===== src/rtl/sdram_req_queue.sv =====
// Host request FIFO feeding sdram_controller one command at a time, holding each until granted.
// Read data comes back to the host as a one-cycle strobe; a read that never returns data yields an error strobe.
module sdram_req_queue #(
  parameter int ADDR_W     = 24,
  parameter int DATA_W     = 8,
  parameter int DEPTH      = 4,
  parameter int RD_TIMEOUT = 16
) (
  input  logic                   clk,
  input  logic                   reset_,
  input  logic                   host_valid,
  output logic                   host_ready,
  input  logic                   host_we,
  input  logic [ADDR_W-1:0]      host_addr,
  input  logic [DATA_W-1:0]      host_wdata,
  output logic                   resp_valid,
  output logic [DATA_W-1:0]      resp_data,
  output logic                   resp_err,
  output logic [$clog2(DEPTH):0] level,
  output logic                   busy,
  output logic                   rd_req,
  output logic                   wr_req,
  output logic [ADDR_W-1:0]      in_addr,
  output logic [DATA_W-1:0]      wr_data,
  output logic [1:0]             bank_addr,
  input  logic                   rd_gnt,
  input  logic                   wr_gnt,
  input  logic                   rd_data_valid,
  input  logic [DATA_W-1:0]      rd_data
);
  localparam int PW = $clog2(DEPTH);
  localparam int TW = $clog2(RD_TIMEOUT + 1);
  localparam int EW = 1 + ADDR_W + DATA_W;
  localparam logic [PW:0]   FULL_LVL = (PW+1)'(DEPTH);
  localparam logic [TW-1:0] T_LAST   = TW'(RD_TIMEOUT - 1);

  typedef enum logic [1:0] {Q_IDLE, Q_ISSUE, Q_WAIT_DATA} state_t;

  state_t              state_q, state_d;
  logic [EW-1:0]       mem [DEPTH];
  logic [PW-1:0]       wr_ptr, rd_ptr;
  logic                ready_en;
  logic                push, pop;
  logic [EW-1:0]       head;
  logic [TW-1:0]       timer_q, timer_d;
  logic                rd_req_d, wr_req_d, resp_valid_d, resp_err_d;
  logic [ADDR_W-1:0]   in_addr_d;
  logic [DATA_W-1:0]   wr_data_d, resp_data_d;

  // ready_en keeps host_ready low until the first clock after reset release
  assign host_ready = ready_en && (level < FULL_LVL);
  assign push       = host_valid && host_ready;
  assign head       = mem[rd_ptr];
  assign bank_addr  = in_addr[ADDR_W-1 -: 2];
  assign busy       = (level != '0) || (state_q != Q_IDLE);

  always_ff @(posedge clk) begin
    if (push) mem[wr_ptr] <= {host_we, host_addr, host_wdata};
  end

  always_ff @(posedge clk or negedge reset_) begin
    if (!reset_) begin
      wr_ptr   <= '0;
      rd_ptr   <= '0;
      level    <= '0;
      ready_en <= 1'b0;
    end else begin
      ready_en <= 1'b1;
      if (push) wr_ptr <= wr_ptr + 1'b1;
      if (pop)  rd_ptr <= rd_ptr + 1'b1;
      case ({push, pop})
        2'b10:   level <= level + 1'b1;
        2'b01:   level <= level - 1'b1;
        default: level <= level;
      endcase
    end
  end

  // The head entry stays in the FIFO until its grant, so level counts the in-flight command
  always_comb begin
    state_d      = state_q;
    timer_d      = timer_q;
    rd_req_d     = rd_req;
    wr_req_d     = wr_req;
    in_addr_d    = in_addr;
    wr_data_d    = wr_data;
    resp_valid_d = 1'b0;
    resp_err_d   = 1'b0;
    resp_data_d  = '0;
    pop          = 1'b0;
    case (state_q)
      Q_IDLE: begin
        if (level != '0) begin
          in_addr_d = head[ADDR_W+DATA_W-1:DATA_W];
          wr_data_d = head[DATA_W-1:0];
          wr_req_d  = head[EW-1];
          rd_req_d  = !head[EW-1];
          state_d   = Q_ISSUE;
        end
      end
      Q_ISSUE: begin
        if (wr_req && wr_gnt) begin
          wr_req_d = 1'b0;
          pop      = 1'b1;
          state_d  = Q_IDLE;
        end else if (rd_req && rd_gnt) begin
          rd_req_d = 1'b0;
          pop      = 1'b1;
          timer_d  = '0;
          state_d  = Q_WAIT_DATA;
        end
      end
      Q_WAIT_DATA: begin
        if (rd_data_valid) begin
          resp_valid_d = 1'b1;
          resp_data_d  = rd_data;
          state_d      = Q_IDLE;
        end else if (timer_q == T_LAST) begin
          resp_valid_d = 1'b1;
          resp_err_d   = 1'b1;
          state_d      = Q_IDLE;
        end else begin
          timer_d = timer_q + 1'b1;
        end
      end
      default: state_d = Q_IDLE;
    endcase
  end

  always_ff @(posedge clk or negedge reset_) begin
    if (!reset_) begin
      state_q    <= Q_IDLE;
      timer_q    <= '0;
      rd_req     <= 1'b0;
      wr_req     <= 1'b0;
      in_addr    <= '0;
      wr_data    <= '0;
      resp_valid <= 1'b0;
      resp_err   <= 1'b0;
      resp_data  <= '0;
    end else begin
      state_q    <= state_d;
      timer_q    <= timer_d;
      rd_req     <= rd_req_d;
      wr_req     <= wr_req_d;
      in_addr    <= in_addr_d;
      wr_data    <= wr_data_d;
      resp_valid <= resp_valid_d;
      resp_err   <= resp_err_d;
      resp_data  <= resp_data_d;
    end
  end
endmodule


===== config.mk =====
export PLATFORM = asap7
export DESIGN_NAME = sdram_req_queue
export DESIGN_NICKNAME = d
export VERILOG_FILES = /design/src/rtl/sdram_req_queue.sv
export SDC_FILE = /design/constraint.sdc
export NUM_CORES = 1
export LEC_CHECK = 0
export BUFFER_PORTS_ARGS = -buffer_cell BUFx2_ASAP7_75t_R
export CORE_AREA = 1 1 16.1 16.3
export CORNER = TC
export CTS_BUF_LIST = BUFx4_ASAP7_75t_R
export CTS_CLUSTER_SIZE = 10
export DETAILED_ROUTE_END_ITERATION = 6
export DIE_AREA = 0 0 17.1 17.3
export PLACE_DENSITY_LB_ADDON = 0.12
export SYNTH_ARGS = -nofsm -noshare
export SYNTH_HDL_FRONTEND = slang
export SYNTH_SLANG_ARGS = --single-unit
export TNS_END_PERCENT = 50

===== constraint.sdc =====
# times in ps, capacitances in fF
create_clock -name clk -period 330 [get_ports clk]
set_clock_uncertainty 10 [all_clocks]
set_input_delay 66 -clock clk [delete_from_list [all_inputs] [get_ports clk]]
set_output_delay 66 -clock clk [all_outputs]
set_load 5 [all_outputs]

Word level (Yosys, flattened, before mapping) --
Memory sizes are Yosys's and may differ from the RTL's. Cells that the tools add are included.
Storage, ports and cells: register bits 59, bits in latches 0, bits in writable memories 132, ROM bits 0, input port bits 47, output and inout bits 51, logic and storage cells 81, memories kept 1
Memory list:
- mem | depth 4, width 33, rd ports 1, clocked after Yosys merged registers in 0, write ports 1, RTL line 40 | logic [EW-1:0] mem [DEPTH];
Operators by class: add/sub/neg operators 5, multipliers 0, divide/modulo/power cells 0, magnitude comparators 1, eq/ne operators 13, shift-type cells 0, mux-type cells 31, bitwise gates (word level) 0, reduce and logical (&&, ||, !) cells 17
Operator list (count):
- 5-bit 2-to-1 mux | 4
- 8-bit 2-to-1 mux | 2
- 1-bit 2-to-1 mux | 15
- 2-bit inequality test (second input constant) | 6
- 2-bit 2-to-1 mux | 5
- 5-bit one-hot mux with 2 select lines | 1
- 2-bit nonzero test | 4
- 3-bit inequality test (second input constant) | 2
- 2-bit one-hot mux with 3 select lines | 1
- 3-bit one-hot mux with 2 select lines | 1
- 3-bit AND reduction | 2
- 5-bit by 1-bit adder with 5-bit output (second input constant) | 1
- 5-bit by 4-bit equality test with 1-bit output (second input constant) | 1
- 5-bit AND reduction | 1
- 2-bit by 1-bit adder with 2-bit output (second input constant) | 2
- 2-bit by 1-bit equality test with 1-bit output (second input constant) | 2
- 2-bit equality test (second input constant) | 2
- 1-bit logical AND | 4
- 1-bit one-hot mux with 2 select lines | 2
- 4-bit AND reduction | 1
- 3-bit by 1-bit adder with 3-bit output (second input constant) | 1
- 3-bit < comparator (second input constant) | 1
- 3-bit nonzero test | 1
- 3-bit by 1-bit subtractor with 3-bit output (second input constant) | 1
- other kinds (4) | 4

Logic depth before layout (Yosys ltp) --
Gate-level depths: netlist (run 1).
depth after elaboration 6, depth in mapped cells 7, depth with buffers taken out 5

Least setup slack after synthesis (run 1) --
OpenSTA, ideal clock, no wires.
kind register to register, from register timer_q[0], to register timer_q[3], library setup time 28.5 ps, arrival 226.8 ps, data required time 291.5 ps, slack 64.7 ps, stages on the path, launching flop included 7, buffers on the path 1, clock period less this slack 265.3 ps, cell sequence DFFASRHQNx1 -> OR4x1 -> OA21x2 -> AO32x1 -> BUFx6f -> OA21x2 -> AOI211x1
Between the ends: longest elaborated chain between the ends 4, elaborated cells on any way between the ends 7, classes of those cells add/sub (1); eq/ne (2); mux (3); reduce/logical (1)
RTL lines:
- from (decl) | RTL line 45 | logic [TW-1:0] timer_q, timer_d;
- from (signal assigned) | RTL line 143 | timer_q <= timer_d;
- 5-bit by 1-bit adder with 5-bit output | RTL line 123 | timer_d = timer_q + 1'b1;
- 5-bit 2-to-1 mux | RTL line 118 | end else if (timer_q == T_LAST) begin
- 5-bit 2-to-1 mux | RTL line 114 | if (rd_data_valid) begin
- 5-bit one-hot mux with 2 select lines | RTL line 91 | case (state_q)
Several ways; a longest one is shown, not always the timed one. The select of a mux whose other input is x is not followed. A chain may end at the register's enable or synchronous reset.

Worst setup path after layout (run 1) --
from register level[1], to output busy
Between the ends: longest elaborated chain between the ends 2
RTL lines:
- from (decl) | RTL line 19 | output logic [$clog2(DEPTH):0] level,
- from (signal assigned) | RTL line 72 | 2'b10: level <= level + 1'b1;
- from (signal assigned) | RTL line 73 | 2'b01: level <= level - 1'b1;
- from (signal assigned) | RTL line 74 | default: level <= level;
- 3-bit nonzero test | RTL line 55 | assign busy = (level != '0) || (state_q != Q_IDLE);
- 1-bit logical OR | RTL line 55
- to (decl) | RTL line 20 | output logic busy,
Every way passes these cells.

==> impl_metrics.csv, run 1 <==
group,metric,value,unit
grt,grtUsageTotal,8.60,%
yosys,synth_warnings,1,
setup_path,cp.required,254,ps
power,total_power,3.44,mW
die,die_y,17.3,um
final_layout,final_nets,1137,
setup_path,startpoint_type,"flip-flop",
timing,slew_headroom,47.2,%
power,p_int,2.22,mW
yosys,syn_area,122,um^2
setup_path,crit_fanout,3,
clock_network,cts.htree.levels,4,
yosys,seq_area_frac_synth,49.7,%
timing,timing.hold.ws,7.32,ps
power,power_switching,1.22,mW
die,dieArea,296,um^2
setup_path,critPathCaptureType,"output port",
timing,min_period,318,ps
die,initial_core_util,53.8,%
final_layout,final_cell_mix,"142 x BUFx2, 136 x AO21x1, 134 x NOR2x1",
power,clkPwrFrac,10.5,%
placement,port_buffers,97,
run,drv_cap,0,
clock_network,clk_latency,77,ps
setup_path,cp_slowest_cell,"DFFASRHQNx1",
run_status,status,"completed",
timing,setup_viol,0,
clock_network,cts_tree,"built",
final_layout,syn_to_final_growth,12.9,%
grt,grt_max_degree,75,
route,num_vias,7868,
route,drc,0,
timing,report.final.slew_viol_count,0,
timing,setup_tns,0,ps
min_path,min-delay-start,"rd_data[6]",
final_layout,antenna_cells,0,
setup_path,crit_chain,"AND2x2 -> AND4x1 -> INVx1 -> BUFx2",
setup_path,r2r-start,"rd_ptr[0]",
final_layout,design_area,138,um^2
final_layout,layout_commonest_cell,"BUFx2",
clock_network,clock_path_buffers,2,
setup_path,arrival,242,ps
yosys,syn_avg_cell_area,0.134,um^2
power,pwr-share-comb,46.3,%
power,seq_power_share,43.2,%
grt,gr-total-overflow,0,
min_path,hold_path_class,"in2reg",
grt,grt_pass1_vias,7142,
grt,grt_pass1_wl,3.38,mm
setup_path,cpPeakStageDelay,68,ps
route,vias_per_cell,6.48,
power,swShare,35.6,%
setup_path,worstSetupPathType,"reg2out",
route,drt_pass1_iterations,3,
setup_path,critPathLaunch,"level[1]",
placement,gp_congestion,0.524,
timing,final_hold_viol_count,0,
power,vdd_drop_max,8.29,mV
die,fp.dieW,17.1,um
die,io_pins,98,
placement,dpl_worst_slack,53.9,ps
timing,fin_crit_sh,96.5,%
yosys,syn_inst,912,
yosys,synth-seq-cells,191,
clock_network,numCtsBuffers,17,
route,drtIter0Drc,167,
timing,setup_ws,11.5,ps
power,power_density,24900,nW/um^2
clock_network,cts-root-buf,"BUFx4",
placement,placed_area,132,um^2
clock_network,cts_resized,0,
power,p_leak,99.9,nW
clock_network,cts_sinks,191,
timing,grt_setup_unrepaired,"false",
route,ant_nets,0,
timing,tightest_slew,169,ps
die,num_rows,56,
route,wl_per_cell,1.71,um
yosys,synthDistinctLibCells,26,
route,routed_wirelength,2.08,mm
clock_network,clkTransAtPathRegs,29,ps
placement,place_hpwl,1.32,mm
timing,max_freq,3.14,GHz
die,coreArea,228,um^2
final_layout,drive_gt1_share,28.2,%
==> flip-flops by register name (all words and copies together) (netlist names) <==
| name | cells |
|---|---|
| wr_data | 8 |
| state_q | 2 |
| resp_valid | 1 |
| resp_data | 8 |
| wr_ptr | 2 |
| level | 3 |
| mem | 132 |
| timer_q | 5 |
| rd_req | 1 |
| rd_ptr | 2 |
| in_addr | 24 |
| ready_en | 1 |
| resp_err | 1 |
| wr_req | 1 |
==> synthesized netlist by cell type <==
cell type    count  share of area (%)
INVx1          128                4.6
OA21x2          37                3.1
AOI211x1         2               0.29
AND3x4           1               0.17
AND2x2           6               0.43
AO22x1           2               0.21
OA211x2         66                6.3
AND3x1          18                1.3
OR2x2            1              0.071
DFFASRHQNx1     59                 18
DFFHQNx1       132                 31
NAND2x1         70                5.0
AND4x1           3               0.25
BUFx6f           8               0.95
OR4x1            4               0.33
OAI21x1          3               0.29
OR3x1           36                2.6
TIEHIx1          1              0.036
AO21x1         136                9.7
AO32x1           2               0.19
NOR2x1         134                9.6
BUFx2           36                2.1
XNOR2x2          7               0.92
BUFx12f          3               0.64
AOI21x1          3               0.29
BUFx3           14                1.0
==> metrics by stage <==
stage               instances  util [%]
floorplan                 971         -
global placement         1135      57.8
detailed placement       1135      57.8
CTS                      1208      60.4
global route             1215      60.7
finish                   1215      60.7
==> area by class of cell <==
class | count | area, um^2
fillers | 1287 | 89.6
clock inverters | 11 | 0.860
clock buffers | 21 | 2.14
multi-input cells | 531 | 50.1
inverters | 128 | 5.60
repair buffers | 161 | 12.7
flip-flops and latches | 191 | 60.9
well taps | 112 | 3.27
tie cells | 60 | 2.62
==> worst max-delay path, delay by kind of cell (launching register included) <==
kind / cells / cell delay, ps
buffers and inverters: 2 / 36
DFF: 1 / 68
and+or+nand+nor: 2 / 62
==> cell families (layout without fill, tap and decap cells) <==
| group | count (synthesis) | count (layout) | synth area share [%] |
|---|---|---|---|
| other | 1 | 60 | 0.0357 |
| buffers and inverters | 189 | 321 | 9.31 |
| xor gates and xnor gates | 7 | 7 | 0.917 |
| DFF | 191 | 191 | 49.7 |
| AOI/OAI and AO/OA | 251 | 251 | 20.4 |
| and+or+nand+nor | 273 | 273 | 19.7 |
==> power groups by stage <==
stage	Combinational, mW	Sequential, mW	Clock [mW]
after floorplan	1.41	1.50	0
after global placement	1.56	1.52	0
after detailed placement	1.58	1.52	0
after CTS	1.59	1.49	0.364
after global routing	1.68	1.51	0.382
final	1.59	1.49	0.360
==> timing repair <==
action | 4_1_cts | 5_1_grt
hold endpoints to repair | 107 | 21
setup buffers | 1 | 2
setup endpoints to repair | 1 | 1
hold buffers | 40 | 5
==> per-layer routing <==
metal  wire [um]  track usage [%]
M2           905             20.4
M7             0                0
M6             0                0
M5            56             2.54
M4           115             2.06
M3          1000             17.1
==> worst paths after layout <==
| check | cells past startpoint | slack, ps | end |
|---|---|---|---|
| hold / removal | 3 | 7 | resp_data[6] |
| setup reg to reg | 4 | 43 | in_addr[10] |
| hold reg to reg | 1 | 55 | timer_q[4] |
| setup / recovery | 4 | 12 | busy |
| min in group asynchronous | 3 | 9 | in_addr[2] |
| max in group asynchronous | 4 | 216 | in_addr[15] |
(Power assumes the default switching activity.)
==> inputs of run 2 (changes only) <==
- BUFFER_PORTS_ARGS: -buffer_cell BUFx2_ASAP7_75t_R -> unset
- DONT_BUFFER_PORTS: unset -> 1
==> impl_metrics.csv, run 2 (synthesis results as in run 1) <==
group,metric,value,unit
clock_network,clkTransAtPathRegs,29,ps
power,vdd_drop_max,8.16,mV
grt,grt_pass1_vias,7144,
final_layout,syn_to_final_growth,10.8,%
clock_network,cts.htree.levels,4,
run_status,status,"completed",
die,initial_core_util,53.8,%
timing,min_period,318,ps
setup_path,crit_fanout,5,
final_layout,final_nets,1103,
route,routed_wirelength,2.13,mm
die,num_rows,56,
route,wl_per_cell,1.80,um
clock_network,cts-root-buf,"BUFx4",
final_layout,drive_gt1_share,25.7,%
route,drtIter0Drc,176,
timing,slew_headroom,56.9,%
min_path,hold_path_class,"in2reg",
grt,grt_max_degree,59,
setup_path,critPathBufInv,1,
clock_network,cts_sinks,191,
timing,final_hold_viol_count,0,
die,dieArea,296,um^2
setup_path,startpoint_type,"flip-flop",
die,coreArea,228,um^2
timing,fin_crit_sh,96.4,%
die,io_pins,98,
power,power_density,25000,nW/um^2
clock_network,clk_latency,76,ps
setup_path,critPathCaptureType,"output port",
grt,grt_pass1_wl,3.43,mm
final_layout,largest_register_ffs,132,
final_layout,largest_registers,"mem: 132 flops, in_addr: 24 flops",
power,p_leak,96.1,nW
die,fp.dieW,17.1,um
timing,grt_setup_unrepaired,"false",
clock_network,cts_tree,"built",
final_layout,antenna_cells,0,
setup_path,arrival,242,ps
setup_path,worstSetupPathType,"reg2out",
route,ant_nets,0,
final_layout,layout_commonest_cell,"AO21x1",
die,die_y,17.3,um
route,num_vias,7791,
clock_network,numCtsBuffers,17,
timing,setup_tns,0,ps
timing,tightest_slew,138,ps
route,vias_per_cell,6.61,
route,drt_pass1_iterations,4,
clock_network,clock_path_buffers,2,
placement,gp_congestion,0.535,
grt,grtUsagem4,2.12,%
final_layout,final_cell_mix,"136 x AO21x1, 134 x NOR2x1, 132 x DFFHQNx1",
placement,place_hpwl,1.34,mm
setup_path,cp.required,254,ps
setup_path,cpPeakStageDelay,76,ps
grt,grt.m3_usage,17.5,%
timing,setup_viol,0,
setup_path,crit_family,"flip-flops",
setup_path,crit_chain,"AND2x2 -> AND4x1 -> INVx1",
timing,max_freq,3.14,GHz
clock_network,cts_setup_buffers,0,
route,drc,0,
grt,m2_usage,21.0,%
power,total_power,3.39,mW
grt,grtUsageTotal,8.75,%
final_layout,nFillCells,1303,
grt,gr-total-overflow,0,
timing,report.final.slew_viol_count,0,
setup_path,cp_slowest_cell,"DFFASRHQNx1",
placement,port_buffers,0,
final_layout,largest_register,"mem",
grt,top_usage_layer,"M2",
run,drv_cap,0,
==> run 2: final cells by class <==
| class | instances | area, um^2 | area share (%) |
|---|---|---|---|
| Multi-Input combinational cell | 531 | 50.1 | 37.0 |
| Clock inverter | 12 | 1.33 | 0.978 |
| Tap cell | 112 | 3.27 | 2.41 |
| Sequential cell | 191 | 60.9 | 44.9 |
| Tie cell | 60 | 2.62 | 1.93 |
| Clock buffer | 18 | 1.84 | 1.35 |
| Inverter | 128 | 5.60 | 4.13 |
| Timing Repair Buffer | 127 | 9.99 | 7.36 |
==> run 2: where the power goes <==
| part | internal [mW] | switching (mW) | total [mW] | leakage, nW |
|---|---|---|---|---|
| logic | 0.801 | 0.756 | 1.56 | 52.3 |
| clock network | 0.113 | 0.233 | 0.346 | 3.12 |
| registers | 1.26 | 0.234 | 1.49 | 40.6 |
| total | 2.17 | 1.22 | 3.39 | 96.1 |
==> run 2: final timing paths <==
check	slack, ps	cells after the start	startpoint	endpoint
max	12	3	level[0]	busy
min	5	3	rd_gnt	state_q[0]
max reg2reg	29	6	level[2]	mem[1][19]
min reg2reg	53	1	timer_q[4]	timer_q[4]
max in group asynchronous	233	4	reset_	wr_data[1]
min in group asynchronous	13	3	reset_	wr_data[7]
==> run 2: worst reg2reg max path, delay by kind of cell, from the launching register on <==
family / cells / stage delay, ps
AO/OA/AOI/OAI: 1 / 26
buffers and inverters: 2 / 64
flip-flops: 1 / 86
AND/OR/NAND/NOR: 3 / 113
==> run 2: repair_timing <==
item,CTS,global route
hold endpoints to repair,203,38
setup endpoints to repair,0,0
hold buffers,94,14
==> run 2: through the flow <==
step / hold WS (ps) / cells / setup WS [ps] / instance area (um^2) / util (%)
floorplan: 34.8 / 971 / 64.7 / 125 / -
global placement: 35.8 / 1041 / 58.0 / 124 / 54.7
detailed placement: 35.7 / 1041 / 55.6 / 124 / 54.7
CTS: 0.0182 / 1165 / 10.0 / 135 / 59.1
global route: 0.164 / 1179 / 2.69 / 136 / 59.5
finish: 4.90 / 1179 / 11.9 / 136 / 59.5
==> run 2: metal layers <==
metal  wire length [um]  share of wire (%)
M6                    0                  0
M5                   54                2.5
M3                 1030                 48
M7                    0                  0
M2                  924                 43
M4                  119                5.6
==> inputs of run 3 (changes only) <==
- ABC_AREA: unset -> 1
- CORE_AREA: 1 1 16.1 16.3 -> 1 1 16.3 16.5
- DIE_AREA: 0 0 17.1 17.3 -> 0 0 17.3 17.5
- SLEW_MARGIN: unset -> 20
==> impl_metrics.csv, run 3 <==
group,metric,value,unit
clock_network,clkTransAtPathRegs,31,ps
grt,grt_max_degree,51,
yosys,synth_warnings,1,
setup_path,arrival,244,ps
setup_path,startpoint_type,"flip-flop",
grt,grtUsageTotal,9.22,%
yosys,synth_most_common_cell,"NAND2x1",
min_path,hold_path_class,"in2reg",
timing,fin_crit_sh,96.8,%
run_status,status,"completed",
yosys,synth-seq-cells,191,
power,pwr-share-comb,43.1,%
final_layout,largest_register_ffs,132,
placement,port_buffers,0,
die,num_rows,57,
yosys,ys_async_sr_fraction,30.9,%
yosys,synthTopCellsByCount,"155 x NAND2x1, 139 x OAI21x1, 132 x DFFHQNx1",
die,die_y,17.5,um
die,dieArea,303,um^2
final_layout,largest_registers,"mem: 132 flops, in_addr: 24 flops",
yosys,synth_top_area_share,30.4,%
route,vias_per_cell,6.94,
power,vdd_drop_max,7.42,mV
final_layout,layout_commonest_cell,"NAND2x1",
final_layout,final_cell_mix,"154 x NAND2x1, 139 x OAI21x1, 132 x DFFHQNx1",
placement,gp_congestion,0.527,
placement,place_hpwl,1.48,mm
grt,gr-total-overflow,0,
yosys,synth_top_cell_by_area,"DFFHQNx1",
timing,grt_setup_unrepaired,"false",
grt,m2_usage,20.9,%
setup_path,critPathCaptureType,"output port",
clock_network,cts_tree,"built",
timing,min_period,320,ps
clock_network,cts-root-buf,"BUFx4",
power,total_power,3.30,mW
grt,grt_pass1_wl,3.61,mm
route,num_vias,7921,
die,io_pins,98,
min_path,min_path_cells,3,
setup_path,r2r-start,"level[2]",
yosys,synthDistinctLibCells,26,
setup_path,worstSetupPathType,"reg2out",
power,clkPwrFrac,11.4,%
min_path,min-delay-start,"host_addr[3]",
route,drt_pass1_iterations,2,
route,drtIter0Drc,122,
final_layout,largest_register,"mem",
yosys,syn_inst,881,
power,p_int,1.98,mW
clock_network,numCtsBuffers,17,
grt,grt.m3_usage,19.3,%
clock_network,cts_sinks,191,
die,fp.dieW,17.3,um
yosys,syn_avg_cell_area,0.144,um^2
die,coreArea,234,um^2
timing,tightest_slew,117,ps
yosys,synth_area_leaders,"DFFHQNx1 30%, DFFASRHQNx1 18%, OAI21x1 13%",
power,swShare,39.9,%
placement,place_inst,1016,
grt,grt_pass1_vias,7439,
yosys,syn_area,127,um^2
clock_network,cts.htree.levels,4,
route,routed_wirelength,2.27,mm
final_layout,design_area,140,um^2
setup_path,critPathLaunch,"level[2]",
final_layout,syn_to_final_growth,10.3,%
power,seq_power_share,45.5,%
yosys,synth_ff_type,"DFFHQNx1",
final_layout,final_cells,1141,
power,power_switching,1.32,mW
timing,report.final.slew_viol_count,0,
run,drv_cap,0,
timing,setup_viol,0,
grt,top_usage_layer,"M2",
route,drc,0,
clock_network,clk_latency,79,ps
power,power_density,23600,nW/um^2
timing,final_hold_viol_count,0,
placement,placed_area,129,um^2
timing,timing.hold.ws,4.97,ps
setup_path,crit_fanout,3,
timing,max_freq,3.13,GHz
final_layout,drive_gt1_share,21.4,%
route,wl_per_cell,1.99,um
grt,grtUsagem4,2.63,%
timing,slew_headroom,63.4,%
setup_path,worst_r2r_path_depth,8,
route,ant_nets,0,
die,initial_core_util,54.1,%
final_layout,final_nets,1061,
setup_path,cp.required,254,ps
timing,setup_tns,0,ps
final_layout,antenna_cells,0,
yosys,seq_area_frac_synth,48.0,%
power,p_leak,106,nW
clock_network,clock_path_buffers,2,
## run 3: what timing repair did
action	CTS	global route
cloned	0	0
endpoints found under the hold margin	203	68
setup endpoints to repair	1	1
setup buffers	2	2
pin swaps	2	2
hold buffers	59	30
## run 3: metrics by stage
step	utilization, %	worst slack, ps
3_3_place_gp	55.1	30.6
6_report	59.7	10.5
2_1_floorplan	-	40.4
3_5_place_dp	55.1	23.2
4_1_cts	58.6	1.36
5_1_grt	59.7	0.488
## run 3: path summary, 6_finish.rpt
check                        endpoint  slack [ps]
max in group asynchronous  in_addr[2]         231
hold reg to reg             mem[0][2]          40
setup / recovery                 busy          10
min in group asynchronous  resp_valid          12
hold / removal             mem[1][11]           5
setup reg to reg            mem[1][9]          11
## run 3: power by group through the flow
stage                     Sequential [mW]  Clock (mW)  Combinational, mW
after CTS                            1.50       0.379               1.42
after global placement               1.53           0               1.36
after floorplan                      1.50           0               1.28
after detailed placement             1.54           0               1.38
after global routing                 1.52       0.398               1.50
final                                1.50       0.374               1.42
## run 3: worst max-delay path: stages (launching register included)
cell	delay (ps)
DFFASRHQNx1	80
BUFx3	29
NAND2x2	11
OR3x2	44
## run 3: layout make-up
cell class / count / area [um^2]
tap: 114 / 3.32
sequential: 191 / 60.9
inverter: 66 / 2.96
timing repair buffer: 115 / 9.56
multi-input combinational: 563 / 56.9
fill: 1216 / 94.5
clock buffer: 18 / 1.84
tie: 60 / 2.62
clock inverter: 14 / 1.74
## run 3: cell families (layout without fill, tap and decap cells)
group | after synthesis | in the layout | synth area share (%)
simple gates | 240 | 240 | 17.2
other cells | 1 | 60 | 0.0345
compound gates | 317 | 317 | 26.9
buf+inv | 126 | 213 | 7.13
xor+xnor | 6 | 6 | 0.759
flops | 191 | 191 | 48.0
## run 3: metal layers
layer	wire, um	vias up
M1	-	3086
M3	1150	331
M2	893	4434
M7	0	-
M6	0	0
M5	62	0
M4	162	70
